This run uses the IHP SG13G2 PDK with a modified .lib file. The gates' delay, capacitance and power values were changed, so the results differ from those of the original IHP SG13G2. The other PDK files (.lef, .gds, wire RC) are unchanged.

### config.mk
export PLATFORM = ihp-sg13g2
export DESIGN_NAME = decode_stage_ctrl
export DESIGN_NICKNAME = d
export VERILOG_FILES = /design/src/rtl/decode_stage_ctrl.sv
export SDC_FILE = /design/constraint.sdc
export NUM_CORES = 1
export LEC_CHECK = 0
export BUFFER_PORTS_ARGS = -buffer_cell sg13g2_buf_2
export CORE_ASPECT_RATIO = 1.5
export CORE_UTILIZATION = 55
export DETAILED_ROUTE_END_ITERATION = 10
export GPL_TIMING_DRIVEN = 0
export LIB_FILES = /design/modified/sg13g2_stdcell_typ_1p20V_25C.lib
export PLACE_DENSITY = 0.93
export SLEW_MARGIN = 25
export SYNTH_ARGS = -nofsm -noshare
export SYNTH_HDL_FRONTEND = slang
export SYNTH_SLANG_ARGS = --single-unit
### constraint.sdc
create_clock -name clk -period 13.03 [get_ports clk]
set_input_delay 0.6515 -clock clk [delete_from_list [all_inputs] [get_ports clk]]
set_output_delay 0.6515 -clock clk [all_outputs]
set_load 0.1 [all_outputs]
### src/rtl/decode_stage_ctrl.sv
// ============================================================================
// Module   : decode_stage_ctrl
// Brief    : RV64 decode-stage controller with format decode, immediate
//            generation and a 2-entry skid buffer toward execute.
// Revision : 1.0
// ============================================================================
`default_nettype none

module decode_stage_ctrl #(
    parameter int XLEN = 64
) (
    input  logic            clk,
    input  logic            rst,
    input  logic            if_valid,
    output logic            if_ready,
    input  logic [31:0]     if_instr,
    input  logic [XLEN-1:0] if_pc,
    input  logic            flush,
    output logic            id_valid,
    input  logic            id_ready,
    output logic [31:0]     id_instr,
    output logic [XLEN-1:0] id_pc,
    output logic [XLEN-1:0] id_imm,
    output logic [2:0]      id_fmt,
    output logic            id_illegal
);

    localparam logic [2:0] c_FMT_R   = 3'd0;
    localparam logic [2:0] c_FMT_I   = 3'd1;
    localparam logic [2:0] c_FMT_S   = 3'd2;
    localparam logic [2:0] c_FMT_B   = 3'd3;
    localparam logic [2:0] c_FMT_U   = 3'd4;
    localparam logic [2:0] c_FMT_J   = 3'd5;
    localparam logic [2:0] c_FMT_ILL = 3'd7;

    typedef enum logic [1:0] {
        ST_EMPTY = 2'd0,
        ST_ONE   = 2'd1,
        ST_FULL  = 2'd2
    } state_t;

    state_t          r_state;
    state_t          w_state_next;
    logic            r_if_ready;

    logic [31:0]     r_e0_instr, r_e1_instr;
    logic [XLEN-1:0] r_e0_pc,    r_e1_pc;
    logic [XLEN-1:0] r_e0_imm,   r_e1_imm;
    logic [2:0]      r_e0_fmt,   r_e1_fmt;
    logic            r_e0_ill,   r_e1_ill;

    logic [XLEN-1:0] w_imm;
    logic [2:0]      w_fmt;
    logic            w_ill;
    logic [6:0]      w_opcode;
    logic            w_accept;
    logic            w_pop;
    logic            w_load0_new;
    logic            w_load0_from1;
    logic            w_load1_new;

    assign w_opcode = if_instr[6:0];

    always_comb begin
        w_fmt = c_FMT_ILL;
        w_ill = 1'b1;
        w_imm = '0;
        case (w_opcode)
            7'b0010011, 7'b0000011, 7'b1100111, 7'b0011011: begin
                w_fmt = c_FMT_I;
                w_ill = 1'b0;
                w_imm = {{(XLEN-12){if_instr[31]}}, if_instr[31:20]};
            end
            7'b0100011: begin
                w_fmt = c_FMT_S;
                w_ill = 1'b0;
                w_imm = {{(XLEN-12){if_instr[31]}}, if_instr[31:25], if_instr[11:7]};
            end
            7'b1100011: begin
                w_fmt = c_FMT_B;
                w_ill = 1'b0;
                w_imm = {{(XLEN-13){if_instr[31]}}, if_instr[31], if_instr[7],
                         if_instr[30:25], if_instr[11:8], 1'b0};
            end
            7'b0110111, 7'b0010111: begin
                w_fmt = c_FMT_U;
                w_ill = 1'b0;
                w_imm = {{(XLEN-32){if_instr[31]}}, if_instr[31:12], 12'b0};
            end
            7'b1101111: begin
                w_fmt = c_FMT_J;
                w_ill = 1'b0;
                w_imm = {{(XLEN-21){if_instr[31]}}, if_instr[31], if_instr[19:12],
                         if_instr[20], if_instr[30:21], 1'b0};
            end
            7'b0110011, 7'b0111011: begin
                w_fmt = c_FMT_R;
                w_ill = 1'b0;
            end
            default: ;
        endcase
    end

    // Flush masks the accept so a beat offered in the redirect cycle is dropped.
    assign w_accept = if_valid & r_if_ready & ~flush;
    assign w_pop    = (r_state != ST_EMPTY) & id_ready;

    always_comb begin
        w_state_next  = r_state;
        w_load0_new   = 1'b0;
        w_load0_from1 = 1'b0;
        w_load1_new   = 1'b0;
        if (flush) begin
            w_state_next = ST_EMPTY;
        end else begin
            case (r_state)
                ST_EMPTY: begin
                    if (w_accept) begin
                        w_state_next = ST_ONE;
                        w_load0_new  = 1'b1;
                    end
                end
                ST_ONE: begin
                    if (w_accept && w_pop) begin
                        w_load0_new = 1'b1;
                    end else if (w_accept) begin
                        w_state_next = ST_FULL;
                        w_load1_new  = 1'b1;
                    end else if (w_pop) begin
                        w_state_next = ST_EMPTY;
                    end
                end
                ST_FULL: begin
                    if (w_pop) begin
                        w_state_next  = ST_ONE;
                        w_load0_from1 = 1'b1;
                    end
                end
                default: w_state_next = ST_EMPTY;
            endcase
        end
    end

    always_ff @(posedge clk or posedge rst) begin
        if (rst) begin
            r_state    <= ST_EMPTY;
            r_if_ready <= 1'b1;
        end else begin
            r_state    <= w_state_next;
            r_if_ready <= (w_state_next != ST_FULL);
        end
    end

    always_ff @(posedge clk or posedge rst) begin
        if (rst) begin
            r_e0_instr <= '0;
            r_e0_pc    <= '0;
            r_e0_imm   <= '0;
            r_e0_fmt   <= '0;
            r_e0_ill   <= 1'b0;
            r_e1_instr <= '0;
            r_e1_pc    <= '0;
            r_e1_imm   <= '0;
            r_e1_fmt   <= '0;
            r_e1_ill   <= 1'b0;
        end else begin
            if (w_load0_new) begin
                r_e0_instr <= if_instr;
                r_e0_pc    <= if_pc;
                r_e0_imm   <= w_imm;
                r_e0_fmt   <= w_fmt;
                r_e0_ill   <= w_ill;
            end else if (w_load0_from1) begin
                r_e0_instr <= r_e1_instr;
                r_e0_pc    <= r_e1_pc;
                r_e0_imm   <= r_e1_imm;
                r_e0_fmt   <= r_e1_fmt;
                r_e0_ill   <= r_e1_ill;
            end
            if (w_load1_new) begin
                r_e1_instr <= if_instr;
                r_e1_pc    <= if_pc;
                r_e1_imm   <= w_imm;
                r_e1_fmt   <= w_fmt;
                r_e1_ill   <= w_ill;
            end
        end
    end

    assign if_ready   = r_if_ready;
    assign id_valid   = (r_state != ST_EMPTY);
    assign id_instr   = r_e0_instr;
    assign id_pc      = r_e0_pc;
    assign id_imm     = r_e0_imm;
    assign id_fmt     = r_e0_fmt;
    assign id_illegal = r_e0_ill;

endmodule

`default_nettype wire

### ihp-sg13g2_excerpts/config.mk
# From ihp-sg13g2/config.mk (excerpt)
# A value set with ?= is a default, which the design's own settings replace.
export DONT_USE_CELLS += \
sg13g2_lgcp_1 \
sg13g2_sighold \
sg13g2_slgcp_1 \
sg13g2_dfrbp_2
export IO_PLACER_V ?= Metal2
export IO_PLACER_H ?= Metal3
export MIN_ROUTING_LAYER    ?= Metal2
export MAX_ROUTING_LAYER    ?= Metal5
### ihp-sg13g2_excerpts/tech.lef
# From ihp-sg13g2/lef/sg13g2_tech.lef (excerpt)
LAYER Metal2
  TYPE ROUTING ;
  DIRECTION VERTICAL ;
  PITCH 0.48 ;
  WIDTH 0.20 ;
END Metal2
LAYER Metal3
  TYPE ROUTING ;
  DIRECTION HORIZONTAL ;
  PITCH 0.42 ;
  WIDTH 0.20 ;
END Metal3
LAYER Metal4
  TYPE ROUTING ;
  DIRECTION VERTICAL ;
  PITCH 0.48 ;
  WIDTH 0.20 ;
END Metal4
LAYER Metal5
  TYPE ROUTING ;
  DIRECTION HORIZONTAL ;
  PITCH 0.42 ;
  WIDTH 0.20 ;
END Metal5
# From ihp-sg13g2/lef/sg13g2_stdcell.lef (excerpt)
SITE CoreSite
  CLASS CORE ;
  SIZE 0.48 BY 3.78 ;
END CoreSite
### ihp-sg13g2_excerpts/setRC.tcl
# From ihp-sg13g2/setRC.tcl (excerpt)
# Resistance in kohm and capacitance in pF, per um of wire. Final timing uses extracted values instead.
set_layer_rc -layer Metal2 -resistance 2.53519E-03 -capacitance 1.69121E-04
set_layer_rc -layer Metal3 -resistance 1.54329E-03 -capacitance 1.82832E-04
set_layer_rc -layer Metal4 -resistance 6.31424E-04 -capacitance 1.66454E-04
set_layer_rc -layer Metal5 -resistance 6.84051E-04 -capacitance 8.57431E-05
set_wire_rc -signal -resistance 2.07259E-03 -capacitance 1.73072E-04
set_wire_rc -clock -resistance 2.48603E-03 -capacitance 1.44812E-04
### ihp-sg13g2_excerpts/modified/cells.lib
/* modified .lib: these are not the original PDK's values */
/* Excerpt of the modified library that the flow read. It holds, for a selection of cell families,
   the type with the most instances after synthesis of the first run. It also covers part of the
   worst setup path after layout of the first run. Delay tables are given for some arcs of that
   path, cut to the rows and columns near its slews and loads. Where several tables fit an arc's
   edges, the slowest sets its delay; tables that set no delay on this path are left out. The other
   tables are samples, cut to their first index points. Other cells, attributes and tables are
   omitted. */
/* /design/modified/sg13g2_stdcell_typ_1p20V_25C.lib (modified) */
library (sg13g2_stdcell_typ_1p20V_25C) {
  delay_model : table_lookup;
  capacitive_load_unit (1,pf);
  leakage_power_unit : "1pW";
  time_unit : "1ns";
  voltage_unit : "1V";
  nom_voltage : 1.2;
  power_lut_template (POWER_7x7ds1) {
    variable_1 : input_transition_time;
    variable_2 : total_output_net_capacitance;
  }
  lu_table_template (TIMING_DELAY_7x7ds1) {
    variable_1 : input_net_transition;
    variable_2 : total_output_net_capacitance;
  }
  power_lut_template (passive_POWER_7x1ds1) {
    variable_1 : input_transition_time;
  }
  cell (sg13g2_a22oi_1) {
    area : 10.8486;
    cell_leakage_power : 136.088;
    pin (Y) {
      direction : "output";
      function : "!((A1*A2)+(B1*B2))";
      timing () {
        related_pin : "A2";
        timing_sense : negative_unate;
        timing_type : combinational;
        when : "(A1 * B1)";
        cell_fall (TIMING_DELAY_7x7ds1) {
          index_1 ("0.3294, 0.6408");
          index_2 ("0.001, 0.0234, 0.039");
          values ( \
            "0.175986, 0.366275, 0.468503", \
            "0.23212, 0.483185, 0.607226" \
          );
        }
      }
      internal_power () {
        related_pin : "B2";
        rise_power (POWER_7x7ds1) {
          index_1 ("0.0186, 0.0966, 0.174");
          index_2 ("0.001, 0.0234");
          values ( \
            "0.00146482, 0.00160314", \
            "0.00131492, 0.00147515", \
            "0.00134459, 0.00146416" \
          );
        }
      }
    }
    pin (A1) {
      direction : "input";
      capacitance : 0.00400366;
    }
    pin (A2) {
      direction : "input";
      capacitance : 0.00399344;
    }
    pin (B1) {
      direction : "input";
      capacitance : 0.00391885;
    }
    pin (B2) {
      direction : "input";
      capacitance : 0.00388985;
    }
  }
  cell (sg13g2_and2_1) {
    area : 9.072;
    cell_leakage_power : 134.858;
    pin (X) {
      direction : "output";
      function : "(A*B)";
      timing () {
        related_pin : "A";
        timing_sense : positive_unate;
        timing_type : combinational;
        cell_rise (TIMING_DELAY_7x7ds1) {
          index_1 ("0.0186, 0.0966");
          index_2 ("0.001, 0.0234, 0.039");
          values ( \
            "0.112706, 0.229639, 0.303934", \
            "0.167428, 0.286017, 0.360182" \
          );
        }
      }
    }
    pin (A) {
      direction : "input";
      capacitance : 0.00274596;
    }
    pin (B) {
      direction : "input";
      capacitance : 0.00273901;
    }
  }
  cell (sg13g2_buf_2) {
    area : 9.072;
    cell_leakage_power : 141.605;
    pin (X) {
      direction : "output";
      function : "A";
      timing () {
        related_pin : "A";
        timing_sense : positive_unate;
        timing_type : combinational;
        cell_rise (TIMING_DELAY_7x7ds1) {
          index_1 ("0.3294, 0.6408");
          index_2 ("0.001, 0.0468, 0.078");
          values ( \
            "0.259746, 0.390519, 0.46374", \
            "0.341593, 0.489173, 0.561626" \
          );
        }
      }
    }
    pin (A) {
      direction : "input";
      capacitance : 0.00301215;
    }
  }
  cell (sg13g2_buf_4) {
    area : 14.5152;
    pin (X) {
      direction : "output";
      function : "A";
      timing () {
        related_pin : "A";
        timing_sense : positive_unate;
        timing_type : combinational;
        cell_rise (TIMING_DELAY_7x7ds1) {
          index_1 ("0.174, 0.3294, 0.6408");
          index_2 ("0.001, 0.0936");
          values ( \
            "0.241517, 0.376268", \
            "0.316227, 0.4601", \
            "0.425677, 0.584149" \
          );
        }
      }
    }
    pin (A) {
      direction : "input";
      capacitance : 0.00425747;
    }
  }
  cell (sg13g2_dfrbpq_1) {
    area : 48.9888;
    cell_leakage_power : 418.623;
    pin (Q) {
      direction : "output";
      function : "IQ";
      timing () {
        related_pin : "CLK";
        timing_sense : non_unate;
        timing_type : rising_edge;
        cell_fall (TIMING_DELAY_7x7ds1) {
          index_1 ("0.0186, 0.0966, 0.174");
          index_2 ("0.001, 0.0234, 0.039");
          values ( \
            "0.24377, 0.330406, 0.385095", \
            "0.303193, 0.390028, 0.444933", \
            "0.34314, 0.429929, 0.484774" \
          );
        }
      }
    }
    pin (CLK) {
      direction : "input";
      capacitance : 0.00290816;
      internal_power () {
        rise_power (passive_POWER_7x1ds1) {
          index_1 ("0.0186, 0.0966, 0.174");
          values ( \
            "0.00773276, 0.00746235, 0.00748083" \
          );
        }
      }
    }
    pin (D) {
      direction : "input";
      capacitance : 0.0014906;
    }
    pin (RESET_B) {
      direction : "input";
      capacitance : 0.00534099;
    }
    ff (IQ,IQN) {
      clear : "RESET_B'";
      clocked_on : "CLK";
      next_state : "D";
    }
  }
  cell (sg13g2_inv_1) {
    area : 5.4432;
    cell_leakage_power : 39.692;
    pin (Y) {
      direction : "output";
      function : "!(A)";
      timing () {
        related_pin : "A";
        timing_sense : negative_unate;
        timing_type : combinational;
        cell_rise (TIMING_DELAY_7x7ds1) {
          index_1 ("0.0186, 0.0966, 0.174");
          index_2 ("0.001, 0.0234");
          values ( \
            "0.03496, 0.144325", \
            "0.0677168, 0.216544", \
            "0.0840808, 0.273751" \
          );
        }
      }
    }
    pin (A) {
      direction : "input";
      capacitance : 0.00341227;
    }
  }
  cell (sg13g2_mux2_1) {
    area : 18.144;
    cell_leakage_power : 165.047;
    pin (X) {
      direction : "output";
      function : "(!S*A0)+(S*A1)";
      timing () {
        related_pin : "A0";
        timing_sense : positive_unate;
        timing_type : combinational;
        cell_rise (TIMING_DELAY_7x7ds1) {
          index_1 ("0.0186, 0.0966");
          index_2 ("0.001, 0.0234");
          values ( \
            "0.0793178, 0.150218", \
            "0.114972, 0.186207" \
          );
        }
      }
      internal_power () {
        related_pin : "S";
        rise_power (POWER_7x7ds1) {
          index_1 ("0.0186, 0.0966");
          index_2 ("0.001, 0.0234");
          values ( \
            "0.00662604, 0.00690388", \
            "0.00655936, 0.00682311" \
          );
        }
      }
    }
    pin (A0) {
      direction : "input";
      capacitance : 0.00333666;
    }
    pin (A1) {
      direction : "input";
      capacitance : 0.00346153;
    }
    pin (S) {
      direction : "input";
      capacitance : 0.00606037;
    }
  }
  cell (sg13g2_nand2_1) {
    area : 7.2576;
    cell_leakage_power : 96.6823;
    pin (Y) {
      direction : "output";
      function : "!(A*B)";
    }
    pin (A) {
      direction : "input";
      capacitance : 0.00349198;
    }
    pin (B) {
      direction : "input";
      capacitance : 0.00360353;
    }
  }
  cell (sg13g2_nand2b_1) {
    area : 9.072;
    pin (Y) {
      direction : "output";
      function : "!(!A_N*B)";
      timing () {
        related_pin : "A_N";
        timing_sense : positive_unate;
        timing_type : combinational;
        cell_fall (TIMING_DELAY_7x7ds1) {
          index_1 ("0.0186, 0.0966");
          index_2 ("0.001, 0.0234");
          values ( \
            "0.0701683, 0.177728", \
            "0.106241, 0.214465" \
          );
        }
      }
    }
    pin (A_N) {
      direction : "input";
      capacitance : 0.00271304;
    }
    pin (B) {
      direction : "input";
      capacitance : 0.0036607;
    }
  }
  cell (sg13g2_nor2_1) {
    area : 7.2576;
    cell_leakage_power : 74.6312;
    pin (Y) {
      direction : "output";
      function : "!(A+B)";
    }
    pin (A) {
      direction : "input";
      capacitance : 0.0044698;
    }
    pin (B) {
      direction : "input";
      capacitance : 0.00429102;
    }
  }
  cell (sg13g2_nor4_2) {
    area : 21.7728;
    pin (Y) {
      direction : "output";
      function : "!(A+B+C+D)";
      timing () {
        related_pin : "C";
        timing_sense : negative_unate;
        timing_type : combinational;
        cell_rise (TIMING_DELAY_7x7ds1) {
          index_1 ("0.0966, 0.174");
          index_2 ("0.001, 0.0468, 0.078");
          values ( \
            "0.158928, 0.541828, 0.797128", \
            "0.18089, 0.575345, 0.830975" \
          );
        }
      }
    }
    pin (A) {
      direction : "input";
      capacitance : 0.00846555;
    }
    pin (B) {
      direction : "input";
      capacitance : 0.00840423;
    }
    pin (C) {
      direction : "input";
      capacitance : 0.00833793;
    }
    pin (D) {
      direction : "input";
      capacitance : 0.00813494;
    }
  }
  cell (sg13g2_o21ai_1) {
    area : 9.072;
    cell_leakage_power : 121.574;
    pin (Y) {
      direction : "output";
      function : "!((A1+A2)*B1)";
      timing () {
        related_pin : "B1";
        timing_sense : negative_unate;
        timing_type : combinational;
        when : "(!A1 * A2)";
        cell_rise (TIMING_DELAY_7x7ds1) {
          index_1 ("0.0966, 0.174");
          index_2 ("0.001, 0.0234, 0.039");
          values ( \
            "0.0469925, 0.138421, 0.18864", \
            "0.0587616, 0.172443, 0.226776" \
          );
        }
      }
    }
    pin (A1) {
      direction : "input";
      capacitance : 0.00428187;
    }
    pin (A2) {
      direction : "input";
      capacitance : 0.00424256;
    }
    pin (B1) {
      direction : "input";
      capacitance : 0.00407623;
    }
  }
  cell (sg13g2_or4_1) {
    area : 14.5152;
    cell_leakage_power : 85.6352;
    pin (X) {
      direction : "output";
      function : "(A+B+C+D)";
      timing () {
        related_pin : "A";
        timing_sense : positive_unate;
        timing_type : combinational;
        cell_rise (TIMING_DELAY_7x7ds1) {
          index_1 ("0.0186, 0.0966, 0.174");
          index_2 ("0.001, 0.0234, 0.039");
          values ( \
            "0.077007, 0.156398, 0.206769", \
            "0.126118, 0.205335, 0.255723", \
            "0.160055, 0.240679, 0.290884" \
          );
        }
      }
    }
    pin (A) {
      direction : "input";
      capacitance : 0.00339008;
    }
    pin (B) {
      direction : "input";
      capacitance : 0.00327127;
    }
    pin (C) {
      direction : "input";
      capacitance : 0.00322835;
    }
    pin (D) {
      direction : "input";
      capacitance : 0.0031208;
    }
  }
}
# results with the modified .lib
# Cells and area after synthesis of the first run, for the excerpt's cell types
# synth_cell_usage
cell_type,count,area_um2
dfrbpq_1,267,13080.0
o21ai_1,144,1306.4
a22oi_1,127,1377.8
inv_1,116,631.4
mux2_1,95,1723.7
nand2_1,81,587.9
buf_2,41,372.0
buf_4,14,203.2
nor2_1,14,101.6
nand2b_1,11,99.8
and2_1,6,54.4
nor4_2,3,65.3
or4_1,2,29.0
other types (18),149,1591.2
all cells,1070,21223.7

# Slew, load and delay along the final worst setup path of the first run
# Extracted parasitics: loads include the wires, and delays are computed at the effective capacitance, not at the whole load.
# layout_path_start
kind,register -> register
launch_clock_arrival_ns,0.6069
# layout_arcs
cell_type,arc,edge_in_out,input_wire_delay_ns,in_slew_ns,fanout,load_cap_pF,arc_delay_ns
dfrbpq_1,CLK to Q,rise to fall,0.0000,0.0493,3,0.0166,0.3272
nand2b_1,A_N to Y,fall to fall,0.0002,0.0927,2,0.0159,0.1764
nor4_2,C to Y,fall to rise,0.0002,0.1164,5,0.0502,0.5772
buf_4,A to X,rise to rise,0.0021,0.6381,3,0.0416,0.4937
buf_1,A to X,rise to rise,0.0002,0.1315,8,0.0850,0.5586
buf_2,A to X,rise to rise,0.0064,0.5932,3,0.0198,0.3886
buf_1,A to X,rise to rise,0.0003,0.1149,8,0.0525,0.3994
a22oi_1,A2 to Y,rise to fall,0.0021,0.3712,1,0.0086,0.2507
o21ai_1,B1 to Y,fall to rise,0.0001,0.1574,1,0.0096,0.0978
# layout_capture
arrival_ns,3.8883
required_ns,13.3972
slack_ns,9.5089

# results with the modified .lib
==> run metrics, run 1 <==
status=finished clean; CTS Sinks=267; CTS tree=built; Critical-path top delay cell=nor4_2; Total GRT Usage=12.9%; routed wl Metal4=4260 um; Hold-fix buffers, CTS=0; IO Pins=267; synthesized cell area=0.0212 mm^2; DRT Metal2 WL=28,800 um; WP data arrival=3.89 ns; max_cap viols=0; Distinct cells, synth=31; hold wc startpoint=if_pc[6]; DP HPWL=41,300 um; Syn Inst Count=1,070; CP Data Required Time=13.40 ns; Placer Congestion=0.538; Synth Warn #=1; RSZ-0062 raised after global routing=false; Core Rows=63; Yosys reg bits=267; number of port buffers=261; Critical Path Start=if_ready; CP Capture Type=flip-flop; initial antenna violation count=0; post-layout min period=3.52 ns; clock root buffer=buf_8; Reg area=0.0131 mm^2; vias=10,200; HP Class=in2reg; Num CTS Buffers=43; Lkg Pwr=1000 nW; share of the synthesized area in the top cell type=61.6%; Power Dens Cells=78.7 mW/mm^2; Gates resized, CTS repair=0; Initial Utilization=55.8%; setup TNS=0 ns; Max Slew Vio Count=0; Syn Area/Cell=19.8 um^2; DRT iter0 DRCs=875; critical path's largest stage delay=0.58 ns; Seq/Total Area, Yosys=61.6%; Diodes inserted=0; Worst VDD drop=884 uV; worst-path fanout max=8; die height=276 um; # H-tree levels=3; Startpoint Class=flip-flop; die area=0.0539 mm^2; worst slew pin tran=0.638 ns; postcts setup bufs=0; insertion delay to the later sink of the worst-skew pair=0.62 ns; final hold vios=0; total core area=0.0381 mm^2; Crit Path Class=reg2reg; Final ANT Viol Nets=0; final setup vio count=0; footprint of the multi-input gates=0.00631 mm^2; Pre-antenna DRT Iters=5; pins over their fanout limit=0; clk slew on worst S/H paths=0.05 ns; count leader, synth=dfrbpq_1; Metal3 routed WL=20,500 um; ranking of synthesized cells by area=dfrbpq_1 62%, mux2_1 8.1%, a22oi_1 6.5%, o21ai_1 6.2%, inv_1 3.0%; ys flop type=dfrbpq_1; fill cell count=1,606; worst hold slack=0.313 ns; gr ovfl total=0; Pwr Total=0.00209 W; vias per cell=6.77; global-route wire length before repair=79,300 um; fmax=284 MHz; post-route clock period utilization=27.0%; Worst Skew=0.0148 ns; DP Worst Slack=9.09 ns; DR WL/cell=35.6 um; setup ws final=9.51 ns; Synth-to-Final Area Change=25.0%; vias in the first global route=10,100; Crit Reg-Reg Startpoint=if_ready; Post-layout nets=1,600; Rel. slew slack=74.6%; Post-Route WL=53,500 um; Die Width=195 um; DRC viols=0; tapcell count=0; worst-case clock buffer depth=3; top cells by count, synth=267 x dfrbpq_1, 144 x o21ai_1, 127 x a22oi_1; crit path cell chain=nand2b_1 > nor4_2 > buf_4 > buf_1 > buf_2 > buf_1 > a22oi_1 > o21ai_1; share of layout cells above drive strength 1=26.0%; largest net degree at the start of global routing=9; Syn Nets=1,171; largest area contributor in the netlist=dfrbpq_1; cell mode on critical path=buf_1
[flip-flops by register name (all words and copies together) (netlist names), 3 cells and up]
| signal | cells |
|---|---|
| r_e1_instr | 32 |
| id_fmt | 3 |
| r_e1_fmt | 3 |
| id_imm | 32 |
| r_e1_pc | 64 |
| r_e1_imm | 32 |
| id_pc | 64 |
| id_instr | 32 |
[power by group]
part / internal, W / switching [W]
Clock: 0.000375 / 0.000267
Sequential: 0.000924 / 0.0000663
Combinational: 0.0000915 / 0.000363
[logic make-up (layout without fill, tap and decap cells)]
logic type,after synthesis,after routing,synth area share (%)
buffers and inverters,227,661,8.68
and+or+nand+nor,168,168,6.75
AOI/OAI and AO/OA,313,313,14.8
DFF,267,267,61.6
muxes,95,95,8.12
[layout by cell type, fill, tap and decap left out]
cell,netlist,final
nor2b_2,1,1
buf_16,0,40
a21o_1,3,3
nor3_1,6,6
or4_1,2,2
nand2_1,81,81
inv_4,0,1
nor2b_1,6,6
nor2_1,14,14
nand4_1,4,4
mux2_1,95,95
and2_1,6,6
nand2b_1,11,11
a221oi_1,9,9
o21ai_1,144,144
a21oi_2,4,4
inv_2,1,1
nand2_2,1,1
nand2b_2,1,1
inv_1,116,116
nand3b_1,1,1
nand3_1,26,26
buf_2,41,302
dfrbpq_1,267,267
buf_8,14,23
buf_1,41,164
and3_1,1,1
or2_1,1,1
nor4_2,3,3
a21oi_1,26,26
buf_4,14,14
a22oi_1,127,127
nor4_1,3,3
[final timing paths]
kind,slack [ns],cells after the start,endpoint
setup / recovery,9.51,8,id_instr[9]
hold / removal,0.31,2,r_e1_pc[6]
setup reg to reg,9.51,8,id_instr[9]
hold reg to reg,0.44,2,r_e1_imm[3]
max in group asynchronous,10.53,7,r_e1_pc[57]
min in group asynchronous,1.13,4,r_e1_imm[6]
[stage by stage]
stage | util [%] | cell area, um^2 | std cells
4_1_cts | 69.7 | 26500 | 1504
5_1_grt | 69.7 | 26500 | 1504
2_1_floorplan | - | 21200 | 1070
3_3_place_gp | 62.0 | 23600 | 1331
6_report | 69.7 | 26500 | 1504
3_5_place_dp | 64.3 | 24500 | 1454
[layout make-up]
type	instances	share of cell area, %
clock buffers	49	7.64
clock inverters	1	0.0410
plain buffers	110	4.53
flip-flops and latches	267	49.3
inverters	117	2.41
multi-input cells	576	23.8
repair buffers	384	12.3
[worst max-delay path: cells and delay by family (launching register included)]
family | cells | cell delay, ns
compound gates | 2 | 0.35
flops | 1 | 0.33
buf+inv | 4 | 1.84
simple gates | 2 | 0.76
[layer usage]
| metal | up-vias | GRT usage (%) | part of all wire (%) |
|---|---|---|---|
| Metal1 | 4786 | - | - |
| Metal2 | 4870 | 35.5 | 54 |
| Metal3 | 528 | 17.0 | 38 |
| Metal4 | 2 | 1.65 | 8.0 |
| Metal5 | - | 0 | 0.0037 |
(Power assumes the default switching activity.)
==> run 2, diff against run 1 <==
--- a/config.mk
+++ b/config.mk
@@ -5,6 +5,7 @@
 export SDC_FILE = /design/constraint.sdc
 export NUM_CORES = 1
 export LEC_CHECK = 0
+export ABC_AREA = 1
 export BUFFER_PORTS_ARGS = -buffer_cell sg13g2_buf_2
 export CORE_ASPECT_RATIO = 1.5
 export CORE_UTILIZATION = 55
==> constraint.sdc (replaced) <==
create_clock -name clk -period 3.6 [get_ports clk]
set_input_delay 0.18 -clock clk [delete_from_list [all_inputs] [get_ports clk]]
set_output_delay 0.18 -clock clk [all_outputs]
set_load 0.1 [all_outputs]
# results with the modified .lib
==> run metrics, run 2 <==
DP HPWL=42,700 um (was 41,300 um); cell mode on critical path=buf_8 (was buf_1); Lkg Pwr=985 nW (was 1000 nW); vias per cell=6.60 (was 6.77); global-route wire length before repair=91,100 um (was 79,300 um); die area=0.0554 mm^2 (was 0.0539 mm^2); critical path's largest stage delay=0.64 ns (was 0.58 ns); Buf/Inv on CP=12 (was 4); Total GRT Usage=14.5% (was 12.9%); pins over their fanout limit=0 (unchanged); cell area after layout=0.0288 mm^2 (was 0.0265 mm^2); CTS tree=built (unchanged); postcts setup bufs=0 (unchanged); number of port buffers=266 (was 261); final hold vios=0 (unchanged); placed cell areas=0.0253 mm^2 (was 0.0245 mm^2); fmax=309 MHz; # H-tree levels=3 (unchanged); status=finished clean (unchanged); top cells by count, synth=316 x nand2_1, 286 x o21ai_1, 267 x dfrbpq_1 (was 267 x dfrbpq_1, 144 x o21ai_1, 127 x a22oi_1); gr ovfl total=0 (unchanged); Startpoint Class=primary input (was flip-flop); initial antenna violation count=0 (unchanged); CP Capture Type=flip-flop (unchanged); total core area=0.0394 mm^2 (was 0.0381 mm^2); worst slew pin tran=0.603 ns (was 0.638 ns); largest area contributor in the netlist=dfrbpq_1 (unchanged); worst-path fanout max=8 (unchanged); HP Class=in2reg (unchanged); vias in the first global route=11,700 (was 10,100); Final ANT Viol Nets=0 (unchanged); share of the synthesized area in the top cell type=59.6% (was 61.6%); final setup vio count=0 (unchanged); Pwr Total=0.00756 W (was 0.00209 W); RSZ-0062 raised after global routing=false (unchanged); Syn Inst Count=1,303 (was 1,070); Yosys reg bits=267 (unchanged); Core Rows=64 (was 63); Synth Warn #=1 (unchanged); Seq/Total Area, Yosys=59.6% (was 61.6%); largest net degree at the start of global routing=9 (unchanged); DRT iter0 DRCs=1,143 (was 875); crit path cell chain=dlygate4sd3_1 > buf_2 > inv_2 > nand2_1 > nor2b_2 > buf_8 > inv_4 > nand2_2 > buf_8 > buf_2 > inv_8 > buf_16 > buf_4 > buf_8 > buf_1 > a21o_1 (was nand2b_1 > nor4_2 > buf_4 > buf_1 > buf_2 > buf_1 > a22oi_1 > o21ai_1); worst-case clock buffer depth=3 (unchanged); Diodes inserted=0 (unchanged); DRT Metal2 WL=30,500 um (was 28,800 um); share of layout cells above drive strength 1=21.6% (was 26.0%); ys flop type=dfrbpq_1 (unchanged); Placer Congestion=0.531 (was 0.538); Die Width=198 um (was 195 um); DRC viols=0 (unchanged); Crit Path Class=in2reg (was reg2reg); count leader, synth=nand2_1 (was dfrbpq_1); die height=280 um (was 276 um); post-route clock period utilization=90.0%; most frequent cells in the layout=316 x nand2_1, 307 x buf_2, 286 x o21ai_1 (was 302 x buf_2, 267 x dfrbpq_1, 164 x buf_1); clock root buffer=buf_8 (unchanged); IO Pins=267 (unchanged); Worst Skew=0.0168 ns (was 0.0148 ns); Power Dens Cells=262 mW/mm^2 (was 78.7 mW/mm^2); clk slew on worst S/H paths=0.05 ns (about the same); Pre-antenna DRT Iters=5 (unchanged); routed wl Metal4=7870 um (was 4260 um); Critical-path top delay cell=dlygate4sd3_1 (was nor4_2); Post-Route WL=61,900 um (was 53,500 um); WP data arrival=3.65 ns (was 3.89 ns); DR WL/cell=33.8 um (was 35.6 um); post-layout min period=3.24 ns; Synth-to-Final Area Change=31.3% (was 25.0%); Metal3 routed WL=23,400 um (was 20,500 um); Rel. slew slack=76.0% (was 74.6%); max_cap viols=0 (unchanged); Post-layout nets=1,931 (was 1,600); Syn Nets=1,404 (was 1,171); Initial Utilization=55.7% (was 55.8%); CTS Sinks=267 (unchanged); Max Slew Vio Count=0 (unchanged); most common cell after layout, fill and taps aside=nand2_1 (was buf_2); Distinct cells, synth=23 (was 31); vias=12,100 (was 10,200); Worst VDD drop=2920 uV (was 884 uV); tapcell count=0 (unchanged); synthesized cell area=0.0219 mm^2 (was 0.0212 mm^2); Worst path top cell family by delay=buffers and inverters (unchanged); insertion delay to the later sink of the worst-skew pair=0.62 ns (about the same); CP Data Required Time=4.01 ns (was 13.40 ns); ranking of synthesized cells by area=dfrbpq_1 60%, o21ai_1 12%, nand2_1 10%, a21o_1 5.3%, inv_1 3.8% (was dfrbpq_1 62%, mux2_1 8.1%, a22oi_1 6.5%, o21ai_1 6.2%, inv_1 3.0%); Syn Area/Cell=16.8 um^2 (was 19.8 um^2); Num CTS Buffers=43 (unchanged)
-- run 2: cell count changes after synthesis, moves of 26 or more --
cell     previous run  this run
a21o_1              3        91
a21oi_1            26         0
a22oi_1           127         1
inv_1             116       152
mux2_1             95         9
nand2_1            81       316
o21ai_1           144       286
-- run 2: through the flow --
step                instances  hold slack (ns)  utilization (%)  setup WS (ns)  setup TNS (ns)
finish                   1835           0.0226             73.2          0.361               0
global route             1835           0.0188             73.2          0.189               0
CTS                      1835           0.0148             73.2         0.0437               0
detailed placement       1693            0.428             64.2         -0.213           -5.52
global placement         1569            0.418             61.9         -0.131           -9.77
floorplan                1303            0.308                -          0.830               0
-- run 2: path summary, 6_finish.rpt --
check	end	slack (ns)	from	cells after the start
worst max-delay path	id_pc[25]	0.36	id_ready	16
worst max register to register	id_pc[25]	0.46	r_state[0]	13
min in group asynchronous	r_e1_imm[2]	0.61	rst	4
worst min-delay path	r_e1_instr[24]	0.02	if_instr[24]	3
worst min register to register	r_e1_instr[24]	0.45	r_e1_instr[24]	2
max in group asynchronous	id_pc[63]	1.75	rst	6
-- run 2: per-layer routing --
metal / GRT usage, % / share of wire (%) / vias to the layer above
Metal5: 0 / 0.13 / -
Metal2: 38.0 / 49 / 5752
Metal4: 3.86 / 13 / 22
Metal1: - / - / 5451
Metal3: 18.9 / 38 / 886
-- run 2: cell families (layout without fill, tap and decap cells) --
logic type | count (synthesis) | count (layout) | synth area share [%]
AO/OA/AOI/OAI | 378 | 378 | 17.1
buffers and inverters | 268 | 800 | 9.32
flip-flops | 267 | 267 | 59.6
multiplexers | 9 | 9 | 0.744
AND/OR/NAND/NOR | 381 | 381 | 13.2
-- run 2: tightest hold or removal path: cells and delay by family --
kind | cells | cell delay, ns
compound gates | 1 | 0.10
buf+inv | 2 | 0.31
-- run 2: what timing repair did --
item,4_1_cts,5_1_grt
endpoints found under the setup margin,32,32
gates resized for setup,1,2
hold buffers,92,0
endpoints found under the hold margin,181,0
-- run 2: final cells by class --
class | instances | area [um^2]
Clock inverter | 1 | 10.9
Clock buffer | 49 | 2030
Sequential cell | 267 | 13100
Inverter | 161 | 916
Buffer | 107 | 1130
Multi-Input combinational cell | 768 | 6810
Fill cell | 1482 | 10600
Timing Repair Buffer | 482 | 4820
-- run 2: report_power, final --
part	total, W	internal, W	switching (W)
registers	0.00350	0.00331	0.000191
logic	0.00171	0.000335	0.00137
clock network	0.00235	0.00136	0.000990
==> run 3, diff against run 2 <==
--- a/config.mk
+++ b/config.mk
@@ -5,7 +5,7 @@
 export SDC_FILE = /design/constraint.sdc
 export NUM_CORES = 1
 export LEC_CHECK = 0
-export ABC_AREA = 1
+export ABC_AREA = 0
 export BUFFER_PORTS_ARGS = -buffer_cell sg13g2_buf_2
 export CORE_ASPECT_RATIO = 1.5
 export CORE_UTILIZATION = 55
# results with the modified .lib
==> run metrics, run 3 (synthesis gave the netlist of run 1 again) <==
postcts setup bufs=0 (unchanged); die height=276 um (was 280 um); vias per cell=6.97 (was 6.60); Lkg Pwr=929 nW (was 985 nW); worst slew pin tran=0.616 ns (was 0.603 ns); fmax=306 MHz (was 309 MHz); pins over their fanout limit=0 (unchanged); CTS tree=built (unchanged); total core area=0.0381 mm^2 (was 0.0394 mm^2); Post-Route WL=59,600 um (was 61,900 um); CP Capture Point=id_instr[8] (was id_pc[25]); vias=11,100 (was 12,100); Critical-path top delay cell=nor4_2 (was dlygate4sd3_1); final setup vio count=0 (unchanged); crit path cell chain=nand2b_1 > nor4_2 > buf_4 > buf_2 > buf_2 > buf_1 > a22oi_1 > o21ai_1 (was dlygate4sd3_1 > buf_2 > inv_2 > nand2_1 > nor2b_2 > buf_8 > inv_4 > nand2_2 > buf_8 > buf_2 > inv_8 > buf_16 > buf_4 > buf_8 > buf_1 > a21o_1); tapcell count=0 (unchanged); DRC viols=0 (unchanged); HP Class=in2reg (unchanged); Worst VDD drop=6060 uV (was 2920 uV); clk slew on worst S/H paths=0.05 ns (about the same); insertion delay to the later sink of the worst-skew pair=0.62 ns (about the same); # H-tree levels=3 (unchanged); Diodes inserted=0 (unchanged); gr ovfl total=0 (unchanged); Initial Utilization=55.8% (was 55.7%); post-layout min period=3.27 ns (was 3.24 ns); DRT Metal2 WL=30,600 um (was 30,500 um); Rel. slew slack=75.5% (was 76.0%); setup TNS=0 ns (unchanged); DRT iter0 DRCs=1,058 (was 1,143); Pre-antenna DRT Iters=5 (unchanged); hold wc startpoint=if_valid (was if_instr[24]); WP data arrival=3.64 ns (was 3.65 ns); critical path's largest stage delay=0.55 ns (was 0.64 ns); Die Width=195 um (was 198 um); share of the core filled with cells=73.7% (was 73.2%); Crit Reg-Reg Startpoint=if_ready (was r_state[0]); Metal3 routed WL=22,000 um (was 23,400 um); reg2reg setup slack=0.33 ns (was 0.46 ns); placed cell count=1,451 (was 1,693); final hold vios=0 (unchanged); CP Data Required Time=3.98 ns (was 4.01 ns); Placer Congestion=0.535 (was 0.531); post-route clock period utilization=90.7% (was 90.0%); clock root buffer=buf_8 (unchanged); CP Capture Type=flip-flop (unchanged); number of port buffers=261 (was 266); worst hold slack=0.0704 ns (was 0.0226 ns); worst-case clock buffer depth=3 (unchanged); reg2reg end=id_instr[8] (was id_pc[25]); Core Rows=63 (was 64); Final ANT Viol Nets=0 (unchanged); setup ws final=0.334 ns (was 0.361 ns); DR WL/cell=37.3 um (was 33.8 um); Post-layout nets=1,691 (was 1,931); Worst Skew=0.0168 ns (about the same); max_cap viols=0 (unchanged); cell mode on critical path=buf_2 (was buf_8); IO Pins=267 (unchanged); routed wl Metal4=6930 um (was 7870 um); Critical Path Start=if_ready (was id_ready); Total GRT Usage=14.3% (was 14.5%); worst-path fanout max=8 (unchanged); Startpoint Class=flip-flop (was primary input); share of layout cells above drive strength 1=24.7% (was 21.6%); status=finished clean (unchanged); Power Dens Cells=273 mW/mm^2 (was 262 mW/mm^2); most frequent cells in the layout=304 x buf_2, 267 x dfrbpq_1, 159 x buf_1 (was 316 x nand2_1, 307 x buf_2, 286 x o21ai_1); CTS Sinks=267 (unchanged); global-route wire length before repair=87,300 um (was 91,100 um); most common cell after layout, fill and taps aside=buf_2 (was nand2_1); largest net degree at the start of global routing=9 (unchanged); RSZ-0062 raised after global routing=false (unchanged); vias in the first global route=10,900 (was 11,700); initial antenna violation count=0 (unchanged); Synth-to-Final Area Change=32.1% (was 31.3%); Max Slew Vio Count=0 (unchanged); DP HPWL=40,700 um (was 42,700 um); Crit Path Class=reg2reg (was in2reg); R2R cell count=8 (was 13); die area=0.0539 mm^2 (was 0.0554 mm^2); DP Worst Slack=0.158 ns (was -0.213 ns); Num CTS Buffers=43 (unchanged); Non-Filler Instances=1,595 (was 1,835)
## run 3: how the worst min path moves through the flow
stage / to / slack [ns] / cells past startpoint
after global placement: r_e1_imm[4] / 0.41 / 2
after detailed placement: id_fmt[2] / 0.42 / 2
after floorplan: if_ready / 0.28 / 1
final: if_ready / 0.07 / 5
after CTS: r_state[1] / 0.04 / 5
after global routing: r_state[1] / 0.05 / 5
## run 3: layer usage
| layer | GRT usage, % | share of wire, % |
|---|---|---|
| Metal2 | 38.9 | 51 |
| Metal3 | 18.1 | 37 |
| Metal4 | 3.21 | 12 |
| Metal5 | 0 | 0.13 |
## run 3: repair_timing
item                                   in CTS  in global routing
hold buffers                               94                  0
setup endpoints to repair                   0                 42
resized for setup                           0                  2
endpoints found under the hold margin     209                  0
## run 3: layout make-up
class,instances,area [um^2]
sequential,267,13100
fill,1413,10000
clock buffer,49,2030
inverter,117,644
timing repair buffer,475,4780
multi-input combinational,576,6310
buffer,110,1200
clock inverter,1,10.9
## run 3: stage by stage
stage	cell area (um^2)	total power, W
after floorplan	21200	0.00482
after global placement	23600	0.00517
after detailed placement	24500	0.00524
after CTS	28000	0.00759
after global routing	28000	0.00787
final	28000	0.00765
## run 3: where the power goes
part	switching [W]	internal (W)	total, W
Clock	0.000968	0.00136	0.00233
Combinational	0.00135	0.000372	0.00172
Sequential	0.000258	0.00335	0.00360
Total	0.00257	0.00508	0.00765
## run 3: worst max-delay path, delay by kind of cell (launching register included)
family          cells  cell delay, ns
buf+inv             4            1.61
simple gates        2            0.73
compound gates      2            0.36
flops               1            0.34
